This design was run with modified .lib files in place of the original ASAP7 PDK's. Gate delays, capacitances and power were changed (see the excerpt below), so these are not the results of the original ASAP7. The PDK's .lef, .gds and wire RC files are unchanged.

### src/rtl/reg_arb_pkg.sv
// ============================================================================
//  reg_arb_pkg : shared types and constants for the register-access arbiter
//  Rev 1.0 - initial release
// ============================================================================
`default_nettype none

package reg_arb_pkg;

  localparam int ADDR_W_DEF = 8;
  localparam int DATA_W_DEF = 16;

  typedef enum logic [1:0] {
    IDLE  = 2'd0,
    ISSUE = 2'd1,
    RESP  = 2'd2
  } state_e;

  localparam logic GNT_A = 1'b0;
  localparam logic GNT_B = 1'b1;

endpackage

`default_nettype wire

### src/rtl/reg_arb_picker.sv
// ============================================================================
//  reg_arb_picker : two-port winner select; round-robin when ARB_ROUND_ROBIN_EN
//  is defined, otherwise fixed priority with A winning ties
//  Rev 1.0 - initial release
// ============================================================================
`default_nettype none

module reg_arb_picker
  import reg_arb_pkg::*;
(
  input  logic clk,
  input  logic rst,
  input  logic a_valid,
  input  logic b_valid,
  input  logic grant_en,
  output logic any_valid,
  output logic winner
);

  assign any_valid = a_valid | b_valid;

`ifdef ARB_ROUND_ROBIN_EN
  // prio_q names the port that wins the next tie
  logic prio_q;
  logic prio_d;

  always_comb begin
    winner = GNT_A;
    if (a_valid && b_valid) winner = prio_q;
    else if (b_valid)       winner = GNT_B;

    prio_d = prio_q;
    if (grant_en && any_valid) prio_d = ~winner;
  end

  always_ff @(posedge clk or posedge rst) begin
    if (rst) prio_q <= GNT_A;
    else     prio_q <= prio_d;
  end
`else
  logic unused_rr;
  assign unused_rr = ^{clk, rst, grant_en};

  always_comb begin
    winner = GNT_A;
    if (!a_valid && b_valid) winner = GNT_B;
  end
`endif

endmodule

`default_nettype wire

### src/rtl/reg_access_arbiter.sv
// ============================================================================
//  reg_access_arbiter : shares a single-port register array between port A
//  (SPI) and port B (host); 3-cycle accept/strobe/respond transactions.
//  Build option: ARB_ROUND_ROBIN_EN selects round-robin tie breaking.
//  Rev 1.0 - initial release
// ============================================================================
`default_nettype none

module reg_access_arbiter
  import reg_arb_pkg::*;
#(
  parameter int ADDR_W = ADDR_W_DEF,
  parameter int DATA_W = DATA_W_DEF
) (
  input  logic              clk,
  input  logic              rst,
  input  logic              a_req_valid,
  input  logic              a_req_write,
  input  logic [ADDR_W-1:0] a_req_addr,
  input  logic [DATA_W-1:0] a_req_wdata,
  output logic              a_req_ready,
  output logic              a_resp_valid,
  output logic [DATA_W-1:0] a_resp_rdata,
  input  logic              b_req_valid,
  input  logic              b_req_write,
  input  logic [ADDR_W-1:0] b_req_addr,
  input  logic [DATA_W-1:0] b_req_wdata,
  output logic              b_req_ready,
  output logic              b_resp_valid,
  output logic [DATA_W-1:0] b_resp_rdata,
  output logic [ADDR_W-1:0] reg_addr,
  output logic [DATA_W-1:0] reg_write_data,
  output logic              reg_write_enable,
  output logic              reg_read_enable,
  input  logic [DATA_W-1:0] reg_read_data
);

  state_e            state_q, state_d;
  logic              cmd_write_q, cmd_write_d;
  logic              cmd_gnt_q, cmd_gnt_d;
  logic [ADDR_W-1:0] cmd_addr_q, cmd_addr_d;
  logic [DATA_W-1:0] cmd_wdata_q, cmd_wdata_d;

  logic              any_valid;
  logic              winner;
  logic              in_idle;
  logic              in_resp;
  logic [DATA_W-1:0] resp_data;

  assign in_idle = (state_q == IDLE);
  assign in_resp = (state_q == RESP);

  reg_arb_picker u_picker (
    .clk       (clk),
    .rst       (rst),
    .a_valid   (a_req_valid),
    .b_valid   (b_req_valid),
    .grant_en  (in_idle),
    .any_valid (any_valid),
    .winner    (winner)
  );

  always_comb begin
    state_d     = state_q;
    cmd_write_d = cmd_write_q;
    cmd_gnt_d   = cmd_gnt_q;
    cmd_addr_d  = cmd_addr_q;
    cmd_wdata_d = cmd_wdata_q;
    a_req_ready = 1'b0;
    b_req_ready = 1'b0;

    case (state_q)
      IDLE: begin
        if (any_valid) begin
          state_d   = ISSUE;
          cmd_gnt_d = winner;
          if (winner == GNT_B) begin
            b_req_ready = 1'b1;
            cmd_write_d = b_req_write;
            cmd_addr_d  = b_req_addr;
            cmd_wdata_d = b_req_wdata;
          end else begin
            a_req_ready = 1'b1;
            cmd_write_d = a_req_write;
            cmd_addr_d  = a_req_addr;
            cmd_wdata_d = a_req_wdata;
          end
        end
      end
      ISSUE:   state_d = RESP;
      RESP:    state_d = IDLE;
      default: state_d = IDLE;
    endcase
  end

  always_ff @(posedge clk or posedge rst) begin
    if (rst) begin
      state_q     <= IDLE;
      cmd_write_q <= 1'b0;
      cmd_gnt_q   <= GNT_A;
      cmd_addr_q  <= '0;
      cmd_wdata_q <= '0;
    end else begin
      state_q     <= state_d;
      cmd_write_q <= cmd_write_d;
      cmd_gnt_q   <= cmd_gnt_d;
      cmd_addr_q  <= cmd_addr_d;
      cmd_wdata_q <= cmd_wdata_d;
    end
  end

  // Strobes come straight from the state flop so they cannot glitch and
  // collapse asynchronously with rst.
  assign reg_addr         = cmd_addr_q;
  assign reg_write_data   = cmd_wdata_q;
  assign reg_write_enable = (state_q == ISSUE) &  cmd_write_q;
  assign reg_read_enable  = (state_q == ISSUE) & ~cmd_write_q;

  assign resp_data    = cmd_write_q ? '0 : reg_read_data;
  assign a_resp_valid = in_resp & (cmd_gnt_q == GNT_A);
  assign b_resp_valid = in_resp & (cmd_gnt_q == GNT_B);
  assign a_resp_rdata = a_resp_valid ? resp_data : '0;
  assign b_resp_rdata = b_resp_valid ? resp_data : '0;

endmodule

`default_nettype wire

### config.mk
export PLATFORM = asap7
export DESIGN_NAME = reg_access_arbiter
export DESIGN_NICKNAME = d
export VERILOG_FILES = /design/src/rtl/reg_arb_pkg.sv /design/src/rtl/reg_arb_picker.sv /design/src/rtl/reg_access_arbiter.sv
export SDC_FILE = /design/constraint.sdc
export NUM_CORES = 1
export LEC_CHECK = 0
export BC_NLDM_LIB_FILES = /design/modified/asap7sc7p5t_AO_RVT_FF_nldm_211120.lib /design/modified/asap7sc7p5t_INVBUF_RVT_FF_nldm_220122.lib /design/modified/asap7sc7p5t_OA_RVT_FF_nldm_211120.lib /design/modified/asap7sc7p5t_SIMPLE_RVT_FF_nldm_211120.lib /design/modified/asap7sc7p5t_SEQ_RVT_FF_nldm_220123.lib
export BUFFER_PORTS_ARGS = -buffer_cell BUFx4_ASAP7_75t_R
export CORE_MARGIN = 1
export CORE_UTILIZATION = 47
export CORNER = BC
export DETAILED_ROUTE_END_ITERATION = 8
export GPL_ROUTABILITY_DRIVEN = 0
export PLACE_DENSITY = 0.84
export RECOVER_POWER = 100
export SETUP_SLACK_MARGIN = 50.0
export SYNTH_ARGS = -nofsm -noshare
export SYNTH_HDL_FRONTEND = slang
export SYNTH_SLANG_ARGS = --single-unit
### constraint.sdc
# times in ps, capacitances in fF
create_clock -name clk -period 140 [get_ports clk]
set_input_delay 28 -clock clk [delete_from_list [all_inputs] [get_ports clk]]
set_output_delay 28 -clock clk [all_outputs]
set_load 2 [all_outputs]
### asap7_excerpts/config.mk
# From asap7/config.mk (excerpt)
# A value set with ?= is a default, which the design's own settings replace.
export DONT_USE_CELLS          = *x1p*_ASAP7* *xp*_ASAP7*
export DONT_USE_CELLS          += SDF* ICG*
export IO_PLACER_H             ?= M4
export IO_PLACER_V             ?= M5
export MIN_ROUTING_LAYER       ?= M2
export MIN_CLK_ROUTING_LAYER   ?= M4
export MAX_ROUTING_LAYER       ?= M7
### asap7_excerpts/tech.lef
# From asap7/lef/asap7_tech_1x_201209.lef (excerpt)
LAYER M1
  TYPE ROUTING ;
  DIRECTION VERTICAL ;
  PITCH 0.036 ;
  WIDTH 0.018 ;
END M1
LAYER M2
  TYPE ROUTING ;
  DIRECTION HORIZONTAL ;
  WIDTH 0.018 ;
  PITCH 0.045 0.036 ;
END M2
LAYER M3
  TYPE ROUTING ;
  DIRECTION VERTICAL ;
  PITCH 0.036 ;
  WIDTH 0.018 ;
END M3
LAYER M4
  TYPE ROUTING ;
  DIRECTION HORIZONTAL ;
  PITCH 0.048 ;
  WIDTH 0.024 ;
END M4
LAYER M5
  TYPE ROUTING ;
  DIRECTION VERTICAL ;
  PITCH 0.048 ;
  WIDTH 0.024 ;
END M5
LAYER M6
  TYPE ROUTING ;
  DIRECTION HORIZONTAL ;
  PITCH 0.064 ;
  WIDTH 0.032 ;
END M6
LAYER M7
  TYPE ROUTING ;
  DIRECTION VERTICAL ;
  PITCH 0.064 ;
  WIDTH 0.032 ;
  TYPE ROUTING ;
  DIRECTION VERTICAL ;
END M7
# From asap7/lef/asap7sc7p5t_28_R_1x_220121a.lef (excerpt)
SITE asap7sc7p5t
  CLASS CORE ;
  SIZE 0.054 BY 0.270 ;
END asap7sc7p5t
### asap7_excerpts/setRC.tcl
# From asap7/setRC.tcl (excerpt)
# kohm/um and fF/um, for estimates until the routed wires are extracted.
set_layer_rc -layer M2 -resistance 4.62311E-02 -capacitance 1.84542E-01
set_layer_rc -layer M3 -resistance 3.63251E-02 -capacitance 1.53955E-01
set_layer_rc -layer M4 -resistance 2.03083E-02 -capacitance 1.89434E-01
set_layer_rc -layer M5 -resistance 1.93005E-02 -capacitance 1.71593E-01
set_layer_rc -layer M6 -resistance 1.18619E-02 -capacitance 1.76146E-01
set_layer_rc -layer M7 -resistance 1.25311E-02 -capacitance 1.47030E-01
set_wire_rc -signal -resistance 3.23151E-02 -capacitance 1.73323E-01
set_wire_rc -clock -resistance 5.13971E-02 -capacitance 1.44549E-01
### asap7_excerpts/modified/cells.lib
/* modified .lib: these are not the original PDK's values */
/* Excerpt of the modified library that the flow read. It holds, for a selection of cell families,
   the type with the most instances after synthesis of run 1. It also covers part of the worst setup
   path after synthesis of run 1. Some of that path's arcs have their delay table, with only the
   index points near the path's slews and loads. The other tables are samples, cut to their first
   index points. All files have the units and conditions of the first. Other cells, attributes and
   tables are omitted. */
/* /design/modified/asap7sc7p5t_AO_RVT_FF_nldm_211120.lib (modified) */
library (asap7sc7p5t_AO_RVT_FF_nldm_211120) {
  delay_model : table_lookup;
  capacitive_load_unit (1,ff);
  leakage_power_unit : "1pW";
  time_unit : "1ps";
  voltage_unit : "1V";
  nom_voltage : 0.77;
  lu_table_template (delay_template_7x7_x1) {
    variable_1 : input_net_transition;
    variable_2 : total_output_net_capacitance;
  }
  cell (AOI21x1_ASAP7_75t_R) {
    area : 0.11664;
    leakage_power () {
      value : 99.3749;
    }
    pin (Y) {
      direction : output;
      function : "(!A1 * !B) + (!A2 * !B)";
      max_capacitance : 23.04;
      timing () {
        related_pin : "A1";
        timing_sense : negative_unate;
        timing_type : combinational;
        cell_rise (delay_template_7x7_x1) {
          index_1 ("5, 10, 20");
          index_2 ("0.36, 0.72, 1.44");
          values ( \
            "5.43101, 6.37398, 8.17066", \
            "6.2866, 7.33489, 9.1627", \
            "7.45719, 8.66425, 10.8193" \
          );
        }
      }
    }
    pin (A1) {
      direction : input;
      capacitance : 0.867853;
    }
    pin (A2) {
      direction : input;
      capacitance : 0.762839;
    }
    pin (B) {
      direction : input;
      capacitance : 0.869134;
    }
  }
}
/* /design/modified/asap7sc7p5t_INVBUF_RVT_FF_nldm_220122.lib (modified) */
library (asap7sc7p5t_INVBUF_RVT_FF_nldm_211120) {
  lu_table_template (delay_template_7x7_x1) {
    variable_1 : input_net_transition;
    variable_2 : total_output_net_capacitance;
  }
  cell (BUFx2_ASAP7_75t_R) {
    area : 0.0729;
    leakage_power () {
      value : 175.697;
    }
    pin (Y) {
      direction : output;
      function : "A";
      max_capacitance : 92.16;
      timing () {
        related_pin : "A";
        timing_sense : positive_unate;
        timing_type : combinational;
        cell_rise (delay_template_7x7_x1) {
          index_1 ("5, 10, 20");
          index_2 ("2.88, 5.76, 11.52");
          values ( \
            "12.2681, 15.59, 21.8756", \
            "13.5123, 16.8363, 23.1207", \
            "15.7142, 19.0297, 25.3132" \
          );
        }
      }
    }
    pin (A) {
      direction : input;
      capacitance : 0.559731;
    }
  }
  cell (INVx1_ASAP7_75t_R) {
    area : 0.04374;
    leakage_power () {
      value : 84.476;
    }
    pin (Y) {
      direction : output;
      function : "!A";
      max_capacitance : 46.08;
      timing () {
        related_pin : "A";
        timing_sense : negative_unate;
        timing_type : combinational;
        cell_rise (delay_template_7x7_x1) {
          index_1 ("20, 40");
          index_2 ("0.72, 1.44, 2.88");
          values ( \
            "8.42575, 11.208, 15.5921", \
            "11.2351, 14.9246, 20.7975" \
          );
        }
      }
    }
    pin (A) {
      direction : input;
      capacitance : 0.581159;
    }
  }
}
/* /design/modified/asap7sc7p5t_OA_RVT_FF_nldm_211120.lib (modified) */
library (asap7sc7p5t_OA_RVT_FF_nldm_211120) {
  lu_table_template (delay_template_7x7_x1) {
    variable_1 : input_net_transition;
    variable_2 : total_output_net_capacitance;
  }
  power_lut_template (power_template_7x7_x1) {
    variable_1 : input_transition_time;
    variable_2 : total_output_net_capacitance;
  }
  cell (OA31x2_ASAP7_75t_R) {
    area : 0.2187;
    leakage_power () {
      value : 238.53;
    }
    pin (Y) {
      direction : output;
      function : "(A1 * B1) + (A2 * B1) + (A3 * B1)";
      max_capacitance : 92.16;
      timing () {
        related_pin : "A1";
        timing_sense : positive_unate;
        timing_type : combinational;
        cell_rise (delay_template_7x7_x1) {
          index_1 ("5, 10, 20");
          index_2 ("1.44, 2.88");
          values ( \
            "18.1039, 20.504", \
            "19.2429, 21.6516", \
            "21.7879, 24.1849" \
          );
        }
      }
      internal_power () {
        related_pin : "B1";
        when : "(!A1 * !A2 * A3)";
        rise_power (power_template_7x7_x1) {
          index_1 ("5, 10");
          index_2 ("1.44, 2.88, 5.76");
          values ( \
            "0.192225, 0.198274, 0.207171", \
            "0.189065, 0.195012, 0.203928" \
          );
        }
      }
    }
    pin (A1) {
      direction : input;
      capacitance : 0.771719;
    }
    pin (A2) {
      direction : input;
      capacitance : 0.775121;
    }
    pin (A3) {
      direction : input;
      capacitance : 0.915365;
    }
    pin (B1) {
      direction : input;
      capacitance : 0.43937;
    }
  }
}
/* /design/modified/asap7sc7p5t_SIMPLE_RVT_FF_nldm_211120.lib (modified) */
library (asap7sc7p5t_SIMPLE_RVT_FF_nldm_250407) {
  lu_table_template (delay_template_7x7) {
    variable_1 : input_net_transition;
    variable_2 : total_output_net_capacitance;
  }
  power_lut_template (power_template_7x7) {
    variable_1 : input_transition_time;
    variable_2 : total_output_net_capacitance;
  }
  cell (AND3x1_ASAP7_75t_R) {
    area : 0.08748;
    cell_leakage_power : 101.882;
    leakage_power () {
      value : 101.882;
    }
    pin (Y) {
      direction : output;
      function : "(A * B * C)";
      max_capacitance : 46.08;
      timing () {
        related_pin : "C";
        timing_sense : positive_unate;
        timing_type : combinational;
        cell_rise (delay_template_7x7) {
          index_1 ("5, 10, 20");
          index_2 ("0.72, 1.44, 2.88");
          values ( \
            "16.9631, 19.542, 23.9496", \
            "17.626, 20.2003, 24.6103", \
            "18.8126, 21.3955, 25.8174" \
          );
        }
      }
      internal_power () {
        related_pin : "C";
        rise_power (power_template_7x7) {
          index_1 ("5, 10");
          index_2 ("0.72, 1.44, 2.88");
          values ( \
            "0.257109, 0.264091, 0.272516", \
            "0.249527, 0.256434, 0.264886" \
          );
        }
      }
    }
    pin (A) {
      direction : input;
      capacitance : 0.496525;
    }
    pin (B) {
      direction : input;
      capacitance : 0.46546;
    }
    pin (C) {
      direction : input;
      capacitance : 0.490517;
    }
  }
  cell (NOR2x1_ASAP7_75t_R) {
    area : 0.08748;
    cell_leakage_power : 124.774;
    leakage_power () {
      value : 124.774;
    }
    pin (Y) {
      direction : output;
      function : "(!A * !B)";
      max_capacitance : 46.08;
      timing () {
        related_pin : "A";
        timing_sense : negative_unate;
        timing_type : combinational;
        cell_rise (delay_template_7x7) {
          index_1 ("5, 10");
          index_2 ("0.72, 1.44");
          values ( \
            "5.35426, 6.84497", \
            "6.316, 7.85429" \
          );
        }
      }
    }
    pin (A) {
      direction : input;
      capacitance : 0.827974;
    }
    pin (B) {
      direction : input;
      capacitance : 0.839184;
    }
  }
  cell (OR2x2_ASAP7_75t_R) {
    area : 0.08748;
    cell_leakage_power : 185.83;
    leakage_power () {
      value : 185.83;
    }
    pin (Y) {
      direction : output;
      function : "(A) + (B)";
      max_capacitance : 92.16;
      timing () {
        related_pin : "A";
        timing_sense : positive_unate;
        timing_type : combinational;
        cell_rise (delay_template_7x7) {
          index_1 ("5, 10");
          index_2 ("1.44, 2.88, 5.76");
          values ( \
            "15.1407, 17.6373, 22.0386", \
            "16.7951, 19.2852, 23.6946" \
          );
        }
      }
    }
    pin (A) {
      direction : input;
      capacitance : 0.499484;
    }
    pin (B) {
      direction : input;
      capacitance : 0.497677;
    }
  }
  cell (TIEHIx1_ASAP7_75t_R) {
    area : 0.04374;
    cell_leakage_power : 2.00644;
    leakage_power () {
      value : 2.00644;
    }
    pin (H) {
      direction : output;
      function : "1";
    }
  }
}
/* /design/modified/asap7sc7p5t_SEQ_RVT_FF_nldm_220123.lib (modified) */
library (asap7sc7p5t_SEQ_RVT_FF_nldm_220123) {
  lu_table_template (delay_template_7x7) {
    variable_1 : input_net_transition;
    variable_2 : total_output_net_capacitance;
  }
  power_lut_template (passive_power_template_7x1) {
    variable_1 : input_transition_time;
  }
  cell (DFFASRHQNx1_ASAP7_75t_R) {
    area : 0.37908;
    leakage_power () {
      value : 234.525;
    }
    pin (QN) {
      direction : output;
      function : "IQN";
      max_capacitance : 46.08;
      timing () {
        related_pin : "CLK";
        timing_sense : non_unate;
        timing_type : rising_edge;
        cell_fall (delay_template_7x7) {
          index_1 ("5, 10");
          index_2 ("1.44, 2.88, 5.76, 11.52");
          values ( \
            "32.3526, 37.4053, 45.1119, 57.5406", \
            "33.5823, 38.6356, 46.3399, 58.7681" \
          );
        }
      }
    }
    pin (CLK) {
      direction : input;
      capacitance : 0.387427;
      internal_power () {
        when : "(!D * !RESETN * !SETN * !QN)";
        rise_power (passive_power_template_7x1) {
          index_1 ("5, 10, 20");
          values ( \
            "0.284325, 0.280211, 0.276226" \
          );
        }
      }
    }
    pin (D) {
      direction : input;
      capacitance : 0.48004;
    }
    pin (RESETN) {
      direction : input;
      capacitance : 0.61824;
    }
    pin (SETN) {
      direction : input;
      capacitance : 0.896634;
    }
    ff (IQN,IQNN) {
      clear : "!SETN";
      clocked_on : "CLK";
      next_state : "!D";
      preset : "!RESETN";
    }
  }
}
# results with the modified .lib
# Word level (Yosys, flattened, before mapping)
# Cells that the tools add are included.
# totals
regBits	28
latchBits	0
ramBits	0
mem_bits_ro	0
input_bits	70
output_inout_bits	62
mem_count	0
# op_classes
n_addsub	0
multipliers	0
div	0
magnitude_cmp	0
eq_ne	3
n_shift	0
muxes	15
n_bitwise	7
n_reduce_logical	4
# ops
operator	n
$mux 16	4
$mux 1	8
$mux 8	1
$and 1x1->1	4
$pmux 2 s2	1
$eq 2x1->1 const B	1
$eq 2x2->1 const B	1
$logic_not 2->1	1
$mux 2	1
$ne 2x2->1 const B	1
$not 1->1	2
$reduce_and 2->1	1
$logic_and 1x1->1	1
$logic_not 1->1	1
$or 1x1->1	1

# Depth between registers and ports, before layout
# Gate-level depths: netlist of run 1.
# depth
word_depth	6
ltp_mapped	6
ltp_nobuf	5

# Cells and area by module
# Synthesis of run 1 repeated with hierarchy kept, for this count alone.
# unflattened
cells_unflattened	221
area_unflattened_um2	26.754
# by_module_without_submodules
module	instances	cells_each	area_each_um2
reg_access_arbiter	1	218	26.390
reg_arb_picker	1	3	0.364

# Worst setup path before layout of run 1
# OpenSTA, ideal clock, no wires.
# synth_timing
kind	flip-flop to output port
startpoint	reg state_q[1]
endpoint	out a_resp_rdata[10]
arrival_time_ps	119.6
required_time_ps	112.0
slack_ps	-7.6
path_stages_with_launch	6
cell_sequence	DFFASRHQNx1 > INVx1 > AND3x1 > BUFx2 > BUFx2 > AND3x1
# synth_via
elab_chain_len	3
# synth_rtl
element	line_no	text
start: declaration	reg_access_arbiter.sv:38	state_e state_q, state_d;
start signal: assignment	reg_access_arbiter.sv:104	state_q <= state_d;
$eq 2x2->1	reg_access_arbiter.sv:51	assign in_resp = (state_q == RESP);
$and 1x1->1	reg_access_arbiter.sv:120	assign a_resp_valid = in_resp & (cmd_gnt_q == GNT_A);
via a_resp_valid	reg_access_arbiter.sv:22	output logic a_resp_valid,
$mux 16	reg_access_arbiter.sv:122	assign a_resp_rdata = a_resp_valid ? resp_data : '0;
end: declaration	reg_access_arbiter.sv:23	output logic [DATA_W-1:0] a_resp_rdata,
# The timed path passes the listed nets, and every way through them passes these cells.

# Worst setup path after layout of run 1
# layout_timing
startpoint	reg state_q[1]
endpoint	out b_resp_rdata[2]
# layout_via
elab_chain_len	3
# layout_rtl
element	line_no	text
$eq 2x2->1	reg_access_arbiter.sv:51	
$and 1x1->1	reg_access_arbiter.sv:121	assign b_resp_valid = in_resp & (cmd_gnt_q == GNT_B);
$mux 16	reg_access_arbiter.sv:123	assign b_resp_rdata = b_resp_valid ? resp_data : '0;
end: declaration	reg_access_arbiter.sv:30	output logic [DATA_W-1:0] b_resp_rdata,
# No other way between the ends.

# Use of the excerpt's cells after synthesis of run 1
# synth_cells_by_type
cell	n	total_area_um2
AND3x1	63	5.511
INVx1	31	1.356
DFFASRHQNx1	28	10.614
OA31x2	25	5.468
OR2x2	25	2.187
BUFx2	19	1.385
AOI21x1	1	0.117
NOR2x1	1	0.087
TIEHIx1	1	0.044
other types (6)	32	3.426
all cells	226	30.195

# Worst setup path after synthesis of run 1, arc by arc
# OpenSTA, ideal clock, no wires.
# synth_launch
kind	flip-flop to output port
launch_clock_arrival_ps	0.0
# synth_path_arcs
cell	pins	edge_in_out	input_slew_ps	fanout	output_load_fF	cell_delay_ps	t_out_ps
DFFASRHQNx1	CLK to QN	rise to fall	0.0	6	3.27	37.2	37.2
INVx1	A to Y	fall to rise	22.9	2	0.98	9.9	47.1
AND3x1	C to Y	rise to rise	11.8	1	0.56	17.3	64.4
BUFx2	A to Y	rise to rise	8.4	8	3.99	14.4	78.8
BUFx2	A to Y	rise to rise	12.1	10	6.41	18.0	96.8
AND3x1	C to Y	rise to rise	17.8	1	2.00	22.8	119.6
# synth_capture
arrival_time_ps	119.6
required_time_ps	112.0
slack_ps	-7.6

# results with the modified .lib
==> run summary, run 1 <==
P_sw - 0.8901 mW
Die W - 10.02 um
Data arrival time of the worst path - 145 ps
Synth cell types - 15
Root cell of the clock tree - BUFx2
Cell Pwr Density - 48,050 nW/um^2
Crit path time final - 173.2 ps
Net Sw Frac - 0.3391
Top cells by area, synth - DFFASRHQNx1 35%, AND3x1 18%, OA31x2 18%, OA21x2 8.5%, OR2x2 7.2%
Crit-path max FO - 8
First-pass GRT wire length - 1.458 mm
Maximum number of pins on one net before global-route repair - 33
Failing checks - setup timing
Port Buffer Count - 131
Num CTS Buffers - 3
Area Overhead vs Synth - 80.93%
Ys Warns - 1
CTS tree - built
Die area - 100.3 um^2
Clk buf depth - 2
Ratio of cells with drive above 1 in the final layout - 0.6863
Internal - 1.735 mW
Htree depth - 1
Vias in the first global route - 2,992
Total wire length - 950 um
Period utilization - 1.237
# diodes - 0
Critical Path End Type - output port
Worst path required time - 112 ps
TNS Setup - -1588 ps
Final hold vios - 0
Clock skew - 3.060 ps
Synth area leader - DFFASRHQNx1
Register area share after synthesis - 0.3515
Max-cap violations - 0
Leak Pwr - 67.31 nW
WS Path Type - reg -> out
Fmax - 5773 MHz
Via count - 2,900
Die Y - 10.02 um
Gr usage total - 0.1162
Grt total ovfl - 0
Clock network fraction of total power - 0.044
Final net count - 479
Slew Limit Fails - 0
Via/cell ratio - 6.223
Critical path startpoint category - flip-flop
Post-CTS Hold Buffers - 0
RSZ-0062 raised after global routing - true
Hpwl dp - 661.1 um
Overall Power - 2.625 mW
Peak supply drop - 14,570 uV
Cell row count - 29
Worst hold path type - in -> reg
Post-Syn Area - 30.20 um^2
Combinational fraction of design power - 0.758
Mapped Cells - 226
Hold_ws - 19.17 ps
CTS Sinks - 28
Number of synthesized register bits - 28
Final setup fails - 63
Share of the synthesized area in the top cell type - 0.3515
Initial DRC Count - 97
Slew of the pin with the lowest slew margin - 60.73 ps
Status - finished with violations
Seq pwr share - 0.198
Pre-antenna DRT Iters - 3
Routed Antenna Nets - 0
Setup ws final - -33.21 ps
Initial Util - 0.4858
Worst-Skew Late Latency - 30 ps
Fillers - 242
Io pins - 132
Avg Cell Area, Syn - 0.1336 um^2
CTS clk-pin slew, worst paths - 24 ps
Core area - 62.15 um^2
DRC - 0
DR WL/cell - 2.039 um
Relative slew slack - 0.8102
registers in the layout (all words and copies together) (netlist names):
register,cells
cmd_gnt_q,1
cmd_write_q,1
reg_addr,8
reg_write_data,16
state_q,2
metal layers:
metal,track usage,wire length (um)
M2,0.2247,292
M6,0,0
M7,0,0
M5,0.05489,86
M4,0.03796,104
M3,0.2473,467
worst max-delay path: stages, from the launching register on:
cell and delay [ps]:
DFFASRHQNx1 39, INVx2 9, AND3x4 23, BUFx6f 12
AND3x1 19, BUFx4f 11
path summary, 6_finish.rpt:
check / cells past startpoint / endpoint / startpoint / slack, ps
max: 5 / b_resp_rdata[2] / state_q[1] / -33
min: 3 / cmd_gnt_q / b_req_valid / 19
min in group asynchronous: 3 / reg_write_data[1] / rst / 22
min reg2reg: 4 / cmd_gnt_q / cmd_gnt_q / 50
max in group asynchronous: 3 / reg_write_data[15] / rst / 101
max reg2reg: 8 / reg_write_data[9] / state_q[0] / -20
Yosys cell counts:
cell type    count
DFFASRHQNx1     28
OA21x2          25
INVx4            1
OA31x2          25
INVx1           31
AOI21x1          1
AND2x4           1
BUFx2           19
NOR2x1           1
AND3x1          63
OR2x2           25
OAI21x1          1
TIEHIx1          1
AND2x2           1
BUFx6f           3
per-stage QoR:
stage,util,setup WS [ps],cell area (um^2),cells
3_5_place_dp,0.7739,-0.5655,48.10,433
6_report,0.8790,-33.21,54.63,466
2_1_floorplan,-,0.6191,33.67,253
5_1_grt,0.8790,-37.10,54.63,466
3_3_place_gp,0.7739,1.511,48.10,433
4_1_cts,0.8717,-29.50,54.18,460
layout by cell type (no fill, tap or decap):
| master | n |
|---|---|
| AND2x2 | 2 |
| AND3x1 | 42 |
| AND3x4 | 21 |
| AOI21x1 | 1 |
| BUFx12f | 3 |
| BUFx2 | 5 |
| BUFx3 | 19 |
| BUFx4 | 69 |
| BUFx4f | 19 |
| BUFx6f | 58 |
| DFFASRHQNx1 | 28 |
| INVx1 | 27 |
| INVx2 | 3 |
| INVx3 | 2 |
| INVx4 | 1 |
| INVx5 | 2 |
| INVx6 | 1 |
| NOR2x1 | 1 |
| OA21x2 | 25 |
| OA31x2 | 25 |
| OAI21x1 | 1 |
| OR2x2 | 25 |
| TIEHIx1 | 28 |
final cells by class:
class | count | area (um^2) | area share
Timing Repair Buffer | 170 | 20.31 | 0.3718
Multi-Input combinational cell | 143 | 18.66 | 0.3416
Sequential cell | 28 | 10.61 | 0.1943
Tap cell | 58 | 1.691 | 0.03096
Inverter | 32 | 1.516 | 0.02776
Tie cell | 28 | 1.225 | 0.02242
Timing Repair inverter | 3 | 0.3208 | 0.005871
Clock buffer | 3 | 0.2187 | 0.004003
Clock inverter | 1 | 0.07290 | 0.001334
cells by family (layout without fill, tap and decap cells):
logic type      after synthesis  count (layout)  share of synthesized area
simple gates                 91              91                     0.2656
buf+inv                      54             209                     0.1082
compound gates               52              52                     0.2733
flops                        28              28                     0.3515
other cells                   1              28                   0.001449
power groups by stage:
stage | registers (mW) | clock network [mW] | logic [mW]
after floorplan | 0.525 | 0 | 0.914
after global placement | 0.519 | 0 | 1.38
after detailed placement | 0.523 | 0 | 1.40
after CTS | 0.544 | 0.113 | 1.90
after global routing | 0.528 | 0.125 | 2.05
final | 0.521 | 0.115 | 1.99
repair_timing:
item | 4_1_cts | 5_1_grt
setup buffers | 13 | 6
endpoints found under the hold margin | 0 | 0
cloned | 10 | 0
setup endpoints to repair | 88 | 89
resized for setup | 172 | 6
pin swaps | 32 | 13
Power figures use the tool's default switching activity.
==> run 2, diff against run 1 <==
--- a/config.mk
+++ b/config.mk
@@ -7,12 +7,14 @@
 export LEC_CHECK = 0
 export BC_NLDM_LIB_FILES = /design/modified/asap7sc7p5t_AO_RVT_FF_nldm_211120.lib /design/modified/asap7sc7p5t_INVBUF_RVT_FF_nldm_220122.lib /design/modified/asap7sc7p5t_OA_RVT_FF_nldm_211120.lib /design/modified/asap7sc7p5t_SIMPLE_RVT_FF_nldm_211120.lib /design/modified/asap7sc7p5t_SEQ_RVT_FF_nldm_220123.lib
 export BUFFER_PORTS_ARGS = -buffer_cell BUFx4_ASAP7_75t_R
+export CELL_PAD_IN_SITES_DETAIL_PLACEMENT = 1
+export CELL_PAD_IN_SITES_GLOBAL_PLACEMENT = 1
 export CORE_MARGIN = 1
-export CORE_UTILIZATION = 47
+export CORE_UTILIZATION = 34
 export CORNER = BC
 export DETAILED_ROUTE_END_ITERATION = 8
 export GPL_ROUTABILITY_DRIVEN = 0
-export PLACE_DENSITY = 0.84
+export PLACE_DENSITY = 0.83
 export RECOVER_POWER = 100
 export SETUP_SLACK_MARGIN = 50.0
 export SYNTH_ARGS = -nofsm -noshare
# results with the modified .lib
==> run summary, run 2 (synthesis gave the netlist of run 1 again) <==
Die Y - 11.42 um (+14%)
Crit-path cells - BUFx3, AND3x4, BUFx6f, AND3x1, BUFx4f
Clock network fraction of total power - 0.045 (about the same)
Hpwl dp - 700.8 um (+6.0%)
Cell Pwr Density - 46,980 nW/um^2 (-2.2%)
Hold_ws - 21.02 ps (+1.854 ps)
Clock skew - 1.687 ps (-1.373 ps)
Hold depth - 3 (unchanged)
Most frequent cells in the layout - 70 x BUFx4, 52 x BUFx6f, 43 x AND3x1
Seq pwr share - 0.213 (+0.015)
Pre-antenna DRT Iters - 3 (unchanged)
CTS tree - built
RSZ-0062 raised after global routing - true
Die area - 130.5 um^2 (+30%)
Worst-Skew Late Latency - 29 ps (about the same)
Failing checks - setup timing
# diodes - 0 (unchanged)
Root cell of the clock tree - BUFx2
Max reg flops - 16 (unchanged)
Final setup fails - 63 (unchanged)
Peak supply drop - 11,110 uV (-24%)
Worst reg2reg path depth - 8 (unchanged)
Fmax - 5841 MHz (+1.2%)
Post-layout util - 0.6344 (-0.2446)
Leak Pwr - 66.97 nW (-0.50%)
Clk buf depth - 2 (unchanged)
CTS clk-pin slew, worst paths - 26 ps (about the same)
Final hold vios - 0 (unchanged)
Internal - 1.689 mW (-2.6%)
Status - finished with violations
DRC - 0 (unchanged)
Gr usage total - 0.09217 (-0.02406)
Grt total ovfl - 0 (unchanged)
Relative slew slack - 0.7887 (-0.02151)
Slowest Stage Delay on Critical Path - 38 ps (about the same)
Fin cells - 477 (+2.4%)
Overall Power - 2.571 mW (-2.1%)
Core area - 86.26 um^2 (+39%)
Routed Antenna Nets - 0 (unchanged)
Area Overhead vs Synth - 81.22%
Post-CTS Hold Buffers - 0 (unchanged)
Slew Limit Fails - 0 (unchanged)
TNS Setup - -1363 ps (+225.3 ps)
Vias in the first global route - 3,079 (+2.9%)
Final net count - 480 (+0.21%)
Via/cell ratio - 5.887 (-5.4%)
P_sw - 0.8814 mW (-0.98%)
Commonest non-fill, non-tap cell in the layout - BUFx4
Worst path required time - 112 ps (about the same)
Critical path startpoint category - flip-flop
Crit path time final - 171.2 ps (-2.004 ps)
Initial DRC Count - 37 (-62%)
CP max stage cell - DFFASRHQNx1
Die W - 11.42 um (+14%)
First-pass GRT wire length - 1.565 mm (+7.3%)
Cell row count - 34 (+17%)
Data arrival time of the worst path - 143 ps (-2 ps)
Combinational fraction of design power - 0.742 (-0.016)
Via count - 2,808 (-3.2%)
DR WL/cell - 2.055 um (+0.78%)
CTS Sinks - 28 (unchanged)
Critical Path End Type - output port
CP top delay family - simple AND/OR/NAND/NOR gates
Maximum number of pins on one net before global-route repair - 29 (-12%)
Dpl cells - 443 (+2.3%)
Initial Util - 0.3501 (-0.1357)
Net Sw Frac - 0.3428 (+0.003788)
Port Buffer Count - 131 (unchanged)
Io pins - 132 (unchanged)
Max-cap violations - 0 (unchanged)
Num CTS Buffers - 3 (unchanged)
WS Path Type - reg -> out
Total wire length - 980 um (+3.2%)
Period utilization - 1.223 (-0.01432)
Critical path depth in cells - 5 (unchanged)
Slew of the pin with the lowest slew margin - 67.62 ps (+6.882 ps)
Buf+Inv Stages, Crit Path - 3 (unchanged)
Ratio of cells with drive above 1 in the final layout - 0.7433 (+0.05700)
Setup ws final - -31.20 ps (+2.004 ps)
Worst hold path type - in -> reg
Crit-path max FO - 8 (unchanged)
Htree depth - 1 (unchanged)
## run 2: cell count changes in the layout (fill, tap and decap cells not counted), moves of 2 or more
| cell | change |
|---|---|
| BUFx3 | +7 |
| INVx1 | -24 |
| BUFx6f | -6 |
| INVx5 | -2 |
| INVx4 | +3 |
| INVx2 | +24 |
| BUFx12f | -2 |
## run 2: layout make-up
class                      count  area (um^2)
tap                           68        1.983
fill                         655        31.54
timing repair inverter         3       0.2624
sequential                    28        10.61
multi-input combinational    143        18.60
tie                           28        1.225
timing repair buffer         171        19.87
clock inverter                 1      0.07290
clock buffer                   3       0.2187
inverter                      32        1.866
## run 2: worst min-delay path, stage by stage
cell,delay (ps)
BUFx4,12
OA21x2,9
OA31x2,13
## run 2: stage by stage
| step | instance area (um^2) | setup slack [ps] |
|---|---|---|
| after global placement | 48.33 | 2.256 |
| after detailed placement | 48.33 | -0.09651 |
| final | 54.72 | -31.20 |
| after floorplan | 33.67 | 0.6191 |
| after CTS | 53.71 | -32.30 |
| after global routing | 54.72 | -36.31 |
## run 2: final timing paths
kind,end,slack (ps),start
max,a_resp_rdata[5],-31,cmd_gnt_q
min,reg_write_data[6],21,a_req_wdata[6]
max reg2reg,reg_write_data[1],-18,state_q[0]
min reg2reg,reg_addr[7],58,reg_addr[7]
max in group asynchronous,reg_addr[0],101,rst
min in group asynchronous,reg_write_data[0],21,rst
## run 2: repair_timing
item,4_1_cts,5_1_grt
gates resized for setup,158,7
endpoints found under the setup margin,88,89
cloned,9,0
pin swaps,25,5
setup buffers,11,10
## run 2: power groups by stage
stage | combinational (mW) | sequential, mW | clock (mW)
6_report | 1.91 | 0.547 | 0.116
5_1_grt | 1.99 | 0.553 | 0.124
4_1_cts | 1.81 | 0.546 | 0.117
3_5_place_dp | 1.40 | 0.524 | 0
3_3_place_gp | 1.38 | 0.521 | 0
2_1_floorplan | 0.914 | 0.525 | 0
## run 2: layer usage
metal	track usage	wire (um)
M4	0.02795	66
M6	0	0
M2	0.1831	342
M7	0	0
M5	0.05255	95
M3	0.1875	477
==> run 3, diff against run 2 <==
--- a/config.mk
+++ b/config.mk
@@ -16,6 +16,7 @@
 export GPL_ROUTABILITY_DRIVEN = 0
 export PLACE_DENSITY = 0.83
 export RECOVER_POWER = 100
+export REMOVE_ABC_BUFFERS = 1
 export SETUP_SLACK_MARGIN = 50.0
 export SYNTH_ARGS = -nofsm -noshare
 export SYNTH_HDL_FRONTEND = slang
# results with the modified .lib
==> run summary, run 3 (synthesis gave the netlist of run 1 again) <==
Reg2reg setup slack - -20 ps (about the same)
Clock network fraction of total power - 0.056 (+0.011)
Area of placed instances - 46.13 um^2 (-4.6%)
Root cell of the clock tree - BUFx2
Cell row count - 34 (unchanged)
P_sw - 0.7988 mW (-9.4%)
Ratio of cells with drive above 1 in the final layout - 0.6222 (-0.1211)
Dpl cells - 442 (-0.23%)
Worst hold path type - in -> reg
Fmax - 5825 MHz (-0.27%)
Vias in the first global route - 2,878 (-6.5%)
Worst path required time - 112 ps (about the same)
Critical path startpoint category - flip-flop
Die W - 11.42 um (unchanged)
CP top delay family - simple AND/OR/NAND/NOR gates
RSZ-0062 raised after global routing - true
Post-CTS Hold Buffers - 0 (unchanged)
Critical Path End Type - output port
Area Overhead vs Synth - 67.46%
Crit path time final - 171.7 ps (+0.4595 ps)
Reg2reg end - reg_addr[0]
Internal - 1.581 mW (-6.4%)
Via count - 2,806 (-0.071%)
Leak Pwr - 58.51 nW (-13%)
Net Sw Frac - 0.3357 (-0.007147)
WS Path Type - reg -> out
Slew of the pin with the lowest slew margin - 61.83 ps (-5.788 ps)
Combinational fraction of design power - 0.726 (-0.016)
Max-cap violations - 0 (unchanged)
Slowest Stage Delay on Critical Path - 45 ps (+7 ps)
Total wire length - 949 um (-3.2%)
Htree depth - 1 (unchanged)
Pre-antenna DRT Iters - 2 (-1)
Buf+Inv Stages, Crit Path - 2 (-1)
Initial Util - 0.3501 (unchanged)
Final hold vios - 0 (unchanged)
Crit-path max FO - 8 (unchanged)
Routed Antenna Nets - 0 (unchanged)
Initial DRC Count - 45 (+22%)
Peak supply drop - 9180 uV (-17%)
Data arrival time of the worst path - 144 ps (about the same)
Final setup fails - 63 (unchanged)
Reg2reg start - state_q[1]
Commonest non-fill, non-tap cell in the layout - BUFx4
Port Buffer Count - 131 (unchanged)
Hold depth - 3 (unchanged)
Grt total ovfl - 0 (unchanged)
DRC - 0 (unchanged)
Hold Path End - cmd_gnt_q
Status - finished with violations
Cell Pwr Density - 47,060 nW/um^2 (+0.17%)
Worst-Skew Late Latency - 28 ps (about the same)
Period utilization - 1.226 (+0.003282)
Slew Limit Fails - 0 (unchanged)
Fin cells - 465 (-2.5%)
CTS Sinks - 28 (unchanged)
Most frequent cells in the layout - 70 x BUFx4, 61 x AND3x1, 36 x BUFx6f, 36 x BUFx4f, 30 x INVx1
Gr usage total - 0.08821 (-0.003957)
Clock skew - 1.903 ps (+0.2161 ps)
Die Y - 11.42 um (unchanged)
Via/cell ratio - 6.034 (+2.5%)
DR WL/cell - 2.041 um (-0.66%)
Final Cell Area - 50.56 um^2 (-7.6%)
CTS clk-pin slew, worst paths - 26 ps (about the same)
Final net count - 468 (-2.5%)
Die area - 130.5 um^2 (unchanged)
Relative slew slack - 0.8068 (+0.01809)
Max reg flops - 16 (unchanged)
Core area - 86.26 um^2 (unchanged)
Seq pwr share - 0.219 (+0.006)
Hold_sp - b_req_valid
Maximum number of pins on one net before global-route repair - 33 (+14%)
First-pass GRT wire length - 1.489 mm (-4.9%)
Setup ws final - -31.66 ps (-0.4595 ps)
Io pins - 132 (unchanged)
Crit-path cells - AND3x4, BUFx6f, AND3x1, BUFx4f
Failing checks - setup timing
# diodes - 0 (unchanged)
CP max stage cell - DFFASRHQNx1
TNS Setup - -1402 ps (-38.89 ps)
Num CTS Buffers - 3 (unchanged)
Worst reg2reg path depth - 7 (-1)
CTS tree - built
Hpwl dp - 699.5 um (-0.19%)
Clk buf depth - 2 (unchanged)
[run 3: changes by cell type in the layout (fill, tap and decap cells not counted), moves of 4 or more]
cell | before | now
BUFx4f | 20 | 36
INVx1 | 3 | 30
AND3x4 | 20 | 2
INVx2 | 27 | 3
INVx4 | 4 | 0
AND3x1 | 43 | 61
BUFx6f | 52 | 36
BUFx3 | 26 | 14
[run 3: layout make-up]
type / instances / area, um^2
tie: 28 / 1.225
sequential: 28 / 10.61
inverter: 32 / 1.502
timing repair buffer: 159 / 18.23
clock buffer: 4 / 0.3353
timing repair inverter: 3 / 0.1750
fill: 648 / 35.69
multi-input combinational: 143 / 16.50
tap: 68 / 1.983
[run 3: worst min-delay path: cells and delay by family]
family,cells,cell delay [ps]
buf+inv,1,17
simple gates,1,4
compound gates,1,8
[run 3: how the worst max path moves through the flow]
stage	cells after the start	from	to	slack [ps]
after detailed placement	6	state_q[1]	reg_write_data[10]	2
after global routing	5	cmd_gnt_q	b_resp_rdata[8]	-37
after floorplan	5	state_q[1]	cmd_write_q	-36
after CTS	4	state_q[0]	b_resp_rdata[6]	-31
after global placement	6	state_q[1]	reg_write_data[3]	4
final	4	state_q[0]	a_resp_rdata[3]	-32
[run 3: metal layers]
| metal | GRT usage | vias up | wire (um) |
|---|---|---|---|
| M1 | - | 1076 | - |
| M2 | 0.1943 | 1479 | 364 |
| M3 | 0.1628 | 212 | 418 |
| M4 | 0.05230 | 39 | 127 |
| M5 | 0.02456 | 0 | 39 |
| M6 | 0 | 0 | 0 |
| M7 | 0 | - | 0 |
[run 3: what timing repair did]
item,4_1_cts,5_1_grt
gates resized for setup,136,3
setup buffers,7,5
gates cloned,7,0
endpoints found under the setup margin,88,89
pin swaps,35,5
[run 3: through the flow]
stage / utilization / power (mW) / setup WS, ps / hold WS [ps]
after detailed placement: 0.5348 / 1.879 / 1.510 / 38.53
after floorplan: - / 1.296 / -36.08 / 29.13
after global routing: 0.5862 / 2.466 / -36.92 / 16.63
after global placement: 0.5348 / 1.859 / 3.919 / 37.88
final: 0.5862 / 2.380 / -31.66 / 17.00
after CTS: 0.5840 / 2.367 / -30.65 / 16.95
[run 3: power by group through the flow]
stage | registers, mW | clock network [mW] | logic [mW]
finish | 0.520 | 0.132 | 1.73
global route | 0.528 | 0.141 | 1.80
CTS | 0.548 | 0.133 | 1.69
detailed placement | 0.526 | 0 | 1.35
global placement | 0.524 | 0 | 1.33
floorplan | 0.552 | 0 | 0.744
